File: config.mk
export PLATFORM = ihp-sg13g2
export DESIGN_NAME = hdlc_rx_frame_ctrl
export DESIGN_NICKNAME = d
export VERILOG_FILES = /design/src/rtl/hdlc_rx_frame_ctrl.sv
export SDC_FILE = /design/constraint.sdc
export NUM_CORES = 1
export LEC_CHECK = 0
export ABC_AREA = 1
export BUFFER_PORTS_ARGS = -buffer_cell sg13g2_buf_4
export CORE_MARGIN = 20
export CORE_UTILIZATION = 50
export CTS_BUF_LIST = sg13g2_buf_4 sg13g2_buf_8
export DETAILED_ROUTE_END_ITERATION = 8
export HOLD_SLACK_MARGIN = 0.08
export PLACE_DENSITY = 0.73
export SLEW_MARGIN = 20
export SYNTH_ARGS = -nofsm -noshare
export SYNTH_HDL_FRONTEND = slang
export SYNTH_SLANG_ARGS = --single-unit
File: constraint.sdc
create_clock -name Clk -period 1.7 [get_ports Clk]
set_clock_uncertainty 0.05 [all_clocks]
set_input_delay 0.34 -clock Clk [delete_from_list [all_inputs] [get_ports Clk]]
set_output_delay 0.34 -clock Clk [all_outputs]
set_load 0.02 [all_outputs]
File: src/rtl/hdlc_rx_frame_ctrl.sv
// HDLC receive frame controller: frames destuffed bytes into the Rx buffer.
// Optional FCS check is built when HDLC_RX_FCS_EN is defined.

module hdlc_rx_frame_ctrl #(
  parameter int MAX_BYTES = 128,
  parameter int AW        = 7,
  parameter int MIN_BYTES = 3
) (
  input  logic          Clk,
  input  logic          Rst,
  input  logic          RxEN,
  input  logic          Rx_FlagDetect,
  input  logic          Rx_AbortDetect,
  input  logic          Rx_NewByte,
  input  logic [7:0]    Rx_Data,
  input  logic          Rx_Drop,
  input  logic          Rx_RdBuff,
  output logic          Rx_ValidFrame,
  output logic          Rx_WrBuff,
  output logic [AW-1:0] Rx_WrAddr,
  output logic [7:0]    Rx_WrData,
  output logic          Rx_AbortSignal,
  output logic          Rx_Overflow,
  output logic          Rx_EoF,
  output logic          Rx_Ready,
  output logic [7:0]    Rx_FrameSize,
  output logic          Rx_FCSerr
);

  localparam int CW = AW + 1;
  localparam logic [CW-1:0] MAXC = CW'(MAX_BYTES);
  localparam logic [CW-1:0] MINC = CW'(MIN_BYTES);
  localparam logic [CW-1:0] FCSC = CW'(2);

  localparam logic [1:0] S_IDLE  = 2'd0;
  localparam logic [1:0] S_FRAME = 2'd1;
  localparam logic [1:0] S_DONE  = 2'd2;

  logic [1:0]    state_q, state_d;
  logic [CW-1:0] cnt_q, cnt_d, cnt_eff;
  logic          wr_q, wr_d;
  logic [AW-1:0] addr_q, addr_d;
  logic [7:0]    data_q, data_d;
  logic          abort_q, abort_d;
  logic          ovf_q, ovf_d;
  logic          eof_q, eof_d;
  logic [7:0]    size_q, size_d;
  logic [7:0]    rd_q, rd_d, rd_nx;

`ifdef HDLC_RX_FCS_EN
  logic [15:0] crc_q, crc_d, crc_eff;
  logic        err_q, err_d;

  function automatic logic [15:0] crc_byte(
    input logic [15:0] c,
    input logic [7:0]  d
  );
    logic [15:0] r;
    r = c;
    for (int i = 0; i < 8; i++) begin
      if (r[0] ^ d[i]) r = (r >> 1) ^ 16'h8408;
      else             r = r >> 1;
    end
    return r;
  endfunction
`endif

  // Next-state: frame tracking, byte writes, close/abort and host release
  always_comb begin
    state_d = state_q;
    cnt_d   = cnt_q;
    cnt_eff = cnt_q;
    wr_d    = 1'b0;
    addr_d  = addr_q;
    data_d  = data_q;
    abort_d = 1'b0;
    ovf_d   = ovf_q;
    eof_d   = 1'b0;
    size_d  = size_q;
    rd_d    = rd_q;
    rd_nx   = rd_q + 8'(Rx_RdBuff);
`ifdef HDLC_RX_FCS_EN
    crc_d   = crc_q;
    crc_eff = crc_q;
    err_d   = err_q;
`endif
    unique case (state_q)
      S_IDLE: begin
        if (RxEN && Rx_FlagDetect) begin
          state_d = S_FRAME;
          cnt_d   = '0;
`ifdef HDLC_RX_FCS_EN
          crc_d   = 16'hFFFF;
`endif
        end
      end
      S_FRAME: begin
        if (!RxEN) begin
          state_d = S_IDLE;
          ovf_d   = 1'b0;
        end else if (Rx_AbortDetect) begin
          state_d = S_IDLE;
          abort_d = 1'b1;
          ovf_d   = 1'b0;
        end else begin
          if (Rx_NewByte) begin
            if (cnt_q < MAXC) begin
              wr_d    = 1'b1;
              addr_d  = cnt_q[AW-1:0];
              data_d  = Rx_Data;
              cnt_eff = cnt_q + 1'b1;
`ifdef HDLC_RX_FCS_EN
              crc_eff = crc_byte(crc_q, Rx_Data);
`endif
            end else begin
              ovf_d = 1'b1;
            end
          end
          cnt_d = cnt_eff;
`ifdef HDLC_RX_FCS_EN
          crc_d = crc_eff;
`endif
          // A flag both closes this frame and opens the next one
          if (Rx_FlagDetect) begin
`ifdef HDLC_RX_FCS_EN
            crc_d = 16'hFFFF;
`endif
            if (cnt_eff == '0) begin
              cnt_d = '0;
            end else if (cnt_eff < MINC) begin
              cnt_d = '0;
            end else begin
              state_d = S_DONE;
              eof_d   = 1'b1;
              size_d  = 8'(cnt_eff - FCSC);
              rd_d    = '0;
`ifdef HDLC_RX_FCS_EN
              err_d   = (crc_eff != 16'hF0B8);
`endif
            end
          end
        end
      end
      S_DONE: begin
        rd_d = rd_nx;
        if (Rx_Drop || (rd_nx == size_q)) begin
          state_d = S_IDLE;
          ovf_d   = 1'b0;
          size_d  = '0;
          rd_d    = '0;
`ifdef HDLC_RX_FCS_EN
          err_d   = 1'b0;
`endif
        end
      end
      default: begin
        state_d = S_IDLE;
      end
    endcase
  end

  // State and output registers with synchronous reset
  always_ff @(posedge Clk) begin
    if (Rst) begin
      state_q <= S_IDLE;
      cnt_q   <= '0;
      wr_q    <= 1'b0;
      addr_q  <= '0;
      data_q  <= '0;
      abort_q <= 1'b0;
      ovf_q   <= 1'b0;
      eof_q   <= 1'b0;
      size_q  <= '0;
      rd_q    <= '0;
`ifdef HDLC_RX_FCS_EN
      crc_q   <= 16'hFFFF;
      err_q   <= 1'b0;
`endif
    end else begin
      state_q <= state_d;
      cnt_q   <= cnt_d;
      wr_q    <= wr_d;
      addr_q  <= addr_d;
      data_q  <= data_d;
      abort_q <= abort_d;
      ovf_q   <= ovf_d;
      eof_q   <= eof_d;
      size_q  <= size_d;
      rd_q    <= rd_d;
`ifdef HDLC_RX_FCS_EN
      crc_q   <= crc_d;
      err_q   <= err_d;
`endif
    end
  end

  assign Rx_ValidFrame  = (state_q == S_FRAME);
  assign Rx_Ready       = (state_q == S_DONE);
  assign Rx_WrBuff      = wr_q;
  assign Rx_WrAddr      = addr_q;
  assign Rx_WrData      = data_q;
  assign Rx_AbortSignal = abort_q;
  assign Rx_Overflow    = ovf_q;
  assign Rx_EoF         = eof_q;
  assign Rx_FrameSize   = size_q;
`ifdef HDLC_RX_FCS_EN
  assign Rx_FCSerr      = err_q;
`else
  assign Rx_FCSerr      = 1'b0;
`endif

endmodule

==> results.txt, run 1 <==
The run finished with clean final reports. The pre-CTS setup slack is -0.09066 ns, and the number of iterations in the first detailed-routing pass is 4. After synthesis, the netlist uses 26 different library cells. The count of antenna-violating nets left after detailed routing is 0, and the half-perimeter wire length after detailed placement is 7.032 mm. The count of pins on the block boundary was 46. The instance count of the mapped netlist is 337. The largest individual stage delay along the critical path comes from the cell sg13g2_dfrbpq_2. The detailed-route wire length per cell is 17.71 µm, and the total of max-cap violations is 0. The total wire length after detailed routing is 8.677 mm, and the final weighted congestion in routability-driven placement is 0.4927. For the largest net degree at the start of global routing, the log shows 9. The number of core rows came out at 24. The synthesized design contains 45 register bits. VDD sags by at most 2.857 mV. The path class of the tightest hold or removal check is in2reg. The tools report the number of antenna violations at the first check in global routing as 0. The class of the most critical setup path was reg2reg. The clock buffer count from CTS was 9; the per-cell via count in the routed design was 4.978.

Of the synthesized area, sequential elements account for 47.55%. For the headroom to the max-slew limit, the log shows 86.94%. The achievable frequency is 630.4 MHz, and the die area is 18580 µm². The initial utilization of the core area, before any placement, comes to 53.23%.

The horizontal extent of the die was 136.3 µm. Global routing consumed, over all layers together, 6.769% of the routing resources. For this run, the leading register cell type out of synthesis is sg13g2_dfrbpq_1.

The tools report the count of synthesis-stage warnings from yosys as 1. Once routing completed, OpenROAD measured the worst setup slack at 0.1136 ns. The final critical delay including setup and external delays is 1.586 ns. The tools report the number of global-route vias before repair as 2420.

Setup repair after global routing could not meet its margin everywhere. Fill cells in the final layout number 470. The number of antenna diodes in the final layout is 0. Post-route total power: 1.966 mW.

In the layout the commonest cells are sg13g2_nand2_1, sg13g2_buf_1, sg13g2_buf_4, sg13g2_inv_1, sg13g2_tiehi. Measured along the y axis, the die boundary spans 136.3 µm. The count of unresolved DRC violations after routing was 0; the layout cell share with drive strength beyond 1 was 16.12%. The count of endpoints failing hold in the final timing report is 0, and the number of endpoints failing setup at the final stage is 0. Sink count of the clock tree: 45. For the maximum level of the CTS H-tree, the log shows 3. Leaving out fill and tap cells, the most frequent cell in the layout is sg13g2_nand2_1.

The cell sitting at the root of the clock tree is a sg13g2_buf_4. The power density relative to cell area was 319.0 nW/µm²; the area added between synthesis and finish was 32.96%. The first global-routing pass estimated 13.87 mm of wire. The count of buffers added on input and output ports is 44.

The detailed router finished its first iteration with 139 violations. The run gives 0 as the number of pins exceeding their max-slew limit in the final report. The standby leakage power is 185.6 nW, and the clock network latency to the later pin of the worst-skew pair is 0.23 ns. The fraction of the cycle the final worst path needs is 93.32%.

Of all nets on the critical path, the largest fanout is 8. After synthesis the cells add up to 4636 µm². Slew at the pin with the worst max-slew slack: 0.3274 ns. The startpoint type of the worst setup path was a flip-flop. A synthesized cell averages 13.76 µm².

The logs give 2 for the number of buffers between clock root and the deepest sink and 0 for the total global routing overflow. The max-fanout violation count is 0, and the peak per-stage delay on the critical path is 0.20 ns. TritonCTS built the clock tree. For this run, the post-layout net count is 505.

At the worst endpoint, the required time is 1.76 ns. The core box area is 8709 µm², and the critical path data arrival time is 1.65 ns. The count of inserted tapcells came out at 0.

The tools report the nature of the critical path endpoint as a flip-flop. The critical path goes through nand3_1 -> nor2_2 -> nand3_1 -> buf_1 -> nand3_1 -> nand2_1 -> nor2_1 -> nand2_1 -> nor2_1 -> nand2_2 -> nand2_2 -> nand2_2 -> nand2b_1 -> nor2b_2. Clock edge transition at the registers on the reported setup and hold paths: 0.05 ns.

The total via count in the routed design is 2439.
cell usage after synthesis, types with 6 or more instances:
cell,n,area share (%)
sg13g2_a21oi_1,34,6.7
sg13g2_buf_1,9,1.4
sg13g2_dfrbpq_1,45,48
sg13g2_inv_1,45,5.3
sg13g2_nand2_1,74,12
sg13g2_nand2_2,6,1.4
sg13g2_nand2b_1,10,2.0
sg13g2_nand3_1,24,4.7
sg13g2_nand4_1,9,2.1
sg13g2_nor2_1,18,2.8
sg13g2_nor2b_1,10,2.0
sg13g2_o21ai_1,19,3.7
sg13g2_xnor2_1,11,3.4
final timing paths:
check,from,endpoint,slack [ns],cells after the start
setup / recovery,rd_q[1],Rx_FrameSize[6],0.11,14
hold / removal,Rst,cnt_q[0],0.23,2
setup reg to reg,rd_q[1],Rx_FrameSize[6],0.11,14
hold reg to reg,Rx_WrData[7],Rx_WrData[7],0.24,2
power by group:
part | internal, mW | switching [mW] | total, mW
clock network | 0.200 | 0.228 | 0.428
registers | 1.44 | 0.00227 | 1.44
logic | 0.0408 | 0.0579 | 0.0988
total | 1.68 | 0.288 | 1.97
cell type report:
cell class | instances | area (µm²) | area share, %
inverter | 46 | 255.8 | 4.151
sequential | 45 | 2208 | 35.83
clock inverter | 3 | 16.33 | 0.2649
multi-input combinational | 233 | 2096 | 34.00
clock buffer | 9 | 130.6 | 2.120
tie | 46 | 333.8 | 5.417
timing repair buffer | 108 | 1123 | 18.22
flip-flops by register name, indices dropped and copies added, names as in the netlist, 2 cells and up:
signal / cells
rd_q: 8
cnt_q: 8
Rx_FrameSize: 8
state_q: 2
Rx_WrAddr: 7
Rx_WrData: 8
routing by layer:
layer	routed length [µm]	track usage [%]	part of all wire, %
Metal2	4652	16.67	54
Metal4	213	0.1030	2.5
Metal3	3811	10.98	44
Metal5	0	0	0
per-stage QoR:
stage / hold slack [ns] / instances / cell area (µm²) / utilization [%] / TNS, ns
after global placement: 0.2273 / 468 / 5900 / 67.75 / -0.3909
after global routing: 0.2025 / 490 / 6164 / 70.77 / -0.09932
final: 0.2255 / 490 / 6164 / 70.77 / 0
after CTS: 0.2142 / 480 / 6047 / 69.44 / 0
after floorplan: 0.2440 / 381 / 4955 / - / 0
after detailed placement: 0.2306 / 468 / 5900 / 67.75 / -1.129
critical path: cells and delay by family, from the launching register on:
| family | cells | cell delay (ns) |
|---|---|---|
| buffers and inverters | 1 | 0.12 |
| AND/OR/NAND/NOR | 13 | 1.09 |
| flip-flops | 1 | 0.20 |
timing repair:
item                                    in CTS  in global routing
endpoints found under the setup margin       0                 19
setup buffers                                0                 10
gates resized for setup                      0                 10
hold buffers                                 0                  0
cells by family after synthesis:
kind of cell / after synthesis / synth area share, %
and+or+nand+nor: 167 / 30.29
AOI/OAI and AO/OA: 55 / 10.84
DFF: 45 / 47.55
xor gates and xnor gates: 11 / 3.444
buffers and inverters: 57 / 7.554
other: 2 / 0.3131
Note: power is estimated with default switching activity, not from simulation.
==> run 2, diff against run 1 <==
- CTS_BUF_LIST: sg13g2_buf_4 sg13g2_buf_8 -> sg13g2_buf_8
==> results.txt, run 2 (same netlist as run 1, synthesis figures left out) <==
For the count of endpoints failing hold in the final timing report, the log shows 0. Beginning of the worst register-to-register path: rd_q[0]. The number of antenna violations at the first check in global routing came out at 0. For the half-perimeter wire length after detailed placement, the log shows 7.032 mm. Clock tree root driver cell: sg13g2_buf_8. Across the run, the number of max-cap violations was 0. The area added between synthesis and finish is 34.56%, and the largest net degree at the start of global routing is 9.

After detailed routing, the number of remaining DRC violations is 0. The instance count after placement with tap cells included was 468. The top cell types in the final layout, fill and taps aside, are sg13g2_nand2_1, sg13g2_buf_1, sg13g2_inv_1, sg13g2_buf_4, sg13g2_tiehi. The hold buffer count at CTS is 0. TritonCTS built the clock tree. The run gives 4.5% as the relative contribution of combinational cells to total power.

The run finished with clean final reports. In the final layout, the share of cells above drive strength 1 is 16.16%. The clock drives 45 sinks.

The logs give 2430 for the number of global-route vias before repair and 0.3213 mW for the net switching power figure. The slew at the pin with the worst max-slew slack works out to 0.3198 ns. The startpoint identified for the worst hold timing path is Rx_WrData[7]. The core box area was 8709 µm².

The maximum level of the CTS H-tree was 3; the total negative slack for setup checks was 0 ns. For this block, the initial DRC count from the detailed router was 144. Counting the buffers created by CTS gives 9.

The critical-path maximum fanout works out to 8. For this run, the total global-route usage over all layers was measured as 6.797%. Once the floorplan was initialized, standard cells occupied 53.23% of the core. Setup slack on the worst reg-to-reg path comes out at 0.09 ns.

The clock network is responsible for 29.8% of the overall power. Input and output buffers added on the ports amount to 44. Static timing analysis puts the maximum clock frequency at 612.6 MHz.

The number of pins exceeding their max-slew limit in the final report came out at 0. The analysis attributes to cell leakage a power of 183.9 nW. The number of nets at the end of the flow was 504; the count of inserted tapcells was 0. Using the TritonRoute via totals, the vias-per-cell ratio works out to 4.928. The worst setup path is captured at a flip-flop. The worst setup path is of the in2reg kind. The number of antenna diodes in the final layout is 0. Detailed routing inserted a total of 2410 vias.

The final weighted congestion in routability-driven placement came out at 0.4927. Counting instances, the worst hold path has a depth of 2. The number of iterations in the first detailed-routing pass was 4. The share of total power consumed by net switching was 14.61%. The count of nets left with antenna violations once routing finished came out at 0.

Setup violations remaining at the end of the flow were counted as 0. Once layout is complete, the cells apart from fillers number 489. The floorplan step set the die width to 136.3 µm. Max-fanout violation count: 0. The first global-routing pass estimated 14.01 mm of wire.

The tools report the total wire length after detailed routing as 8.763 mm. 46 I/O pins were placed. The clock reaches the later pin of the worst-skew pair after 0.17 ns. No sink is reached through more buffers than the 2 on the longest clock path.

Clock-pin slew was measured on the worst setup and hold paths at 0.03 ns. The worst register-to-register path has a depth of 14. The headroom to the max-slew limit came out at 87.25%. Most common cell after layout, fill and taps aside: sg13g2_nand2_1.

In the finished design, the share of the clock period the worst path needs comes to 96.02%. The startpoint type of the worst setup path is an input pin. For the worst setup path, the data required time is 1.70 ns. The run gives 18580 µm² as the die area.

The timing endpoint of the critical path is Rx_FrameSize[6]. For this run the aggregate overflow at the end of global routing stands at 0. For the post-route total power, the log shows 2.200 mW. The critical path starts at Rx_RdBuff.

Kind of path behind the tightest hold check: reg2reg. The vertical extent of the die came out at 136.3 µm. Worst reg2reg path endpoint: Rx_FrameSize[6]. Setup repair after global routing could not meet its margin everywhere. Dividing the detail-routed wire length by the instance count gives 17.92 µm. The run gives 24 as the number of core rows. Across the VDD grid, the largest voltage drop is 2.819 mV. The internal power consumption was 1.878 mW. For this design the ratio of total power to cell area is 352.6 nW/µm².

The final critical delay including setup and external delays came out at 1.632 ns. Of the total power, registers draw 65.7%. The critical path data arrival time was 1.63 ns.
## run 2: cell count changes in the layout (fill, tap and decap cells not counted), sizes merged
| cell | change |
|---|---|
| buf | -1 |
## run 2: timing repair
| item | 4_1_cts | 5_1_grt |
|---|---|---|
| endpoints found under the setup margin | 0 | 19 |
| gates resized for setup | 0 | 10 |
| setup buffers | 0 | 9 |
## run 2: worst min-delay path by stage
stage	endpoint	slack, ns
6_report	Rx_WrData[7]	0.24
5_1_grt	Rx_WrAddr[0]	0.26
3_3_place_gp	Rx_WrData[3]	0.23
2_1_floorplan	rd_q[5]	0.24
4_1_cts	Rx_WrAddr[3]	0.24
3_5_place_dp	Rx_WrAddr[3]	0.23
## run 2: per-layer routing
metal	track usage (%)	routed length, µm
Metal5	0	0
Metal2	16.67	4761
Metal4	0.07728	138
Metal3	11.10	3863
## run 2: stage by stage
stage / area [µm²] / hold slack [ns] / util [%] / setup WS, ns
6_report: 6238 / 0.2352 / 71.63 / 0.06765
3_3_place_gp: 5900 / 0.2273 / 67.75 / -0.03576
3_5_place_dp: 5900 / 0.2306 / 67.75 / -0.09066
2_1_floorplan: 4955 / 0.2440 / - / 0.02156
5_1_grt: 6238 / 0.2550 / 71.63 / -0.05943
4_1_cts: 6129 / 0.2391 / 70.38 / 0.07406
## run 2: area by class of cell
type	instances	area [µm²]
clock inverter	3	16.33
timing repair buffer	107	1116
sequential	45	2208
inverter	46	255.8
multi-input combinational	233	2096
fill	465	2471
clock buffer	9	212.3
tie	46	333.8
## run 2: critical path: stages
cell	delay (ns)
sg13g2_buf_4	0.07
sg13g2_nand3_1	0.10
sg13g2_nor2_2	0.11
sg13g2_nand3_1	0.14
sg13g2_buf_1	0.12
sg13g2_nand3_1	0.05
sg13g2_nand2_1	0.05
sg13g2_nor2_1	0.07
sg13g2_nand2_1	0.06
sg13g2_nor2_1	0.08
sg13g2_nand2_2	0.06
sg13g2_nand2_2	0.06
sg13g2_nand2_2	0.13
sg13g2_nand2b_1	0.08
sg13g2_nor2b_2	0.11
## run 2: power groups by stage
stage	clock network [mW]	registers, mW	logic, mW
4_1_cts	0.674	1.45	0.0970
6_report	0.655	1.45	0.0987
3_3_place_gp	0	1.46	0.0953
2_1_floorplan	0	1.46	0.0489
5_1_grt	0.708	1.45	0.110
3_5_place_dp	0	1.46	0.0965
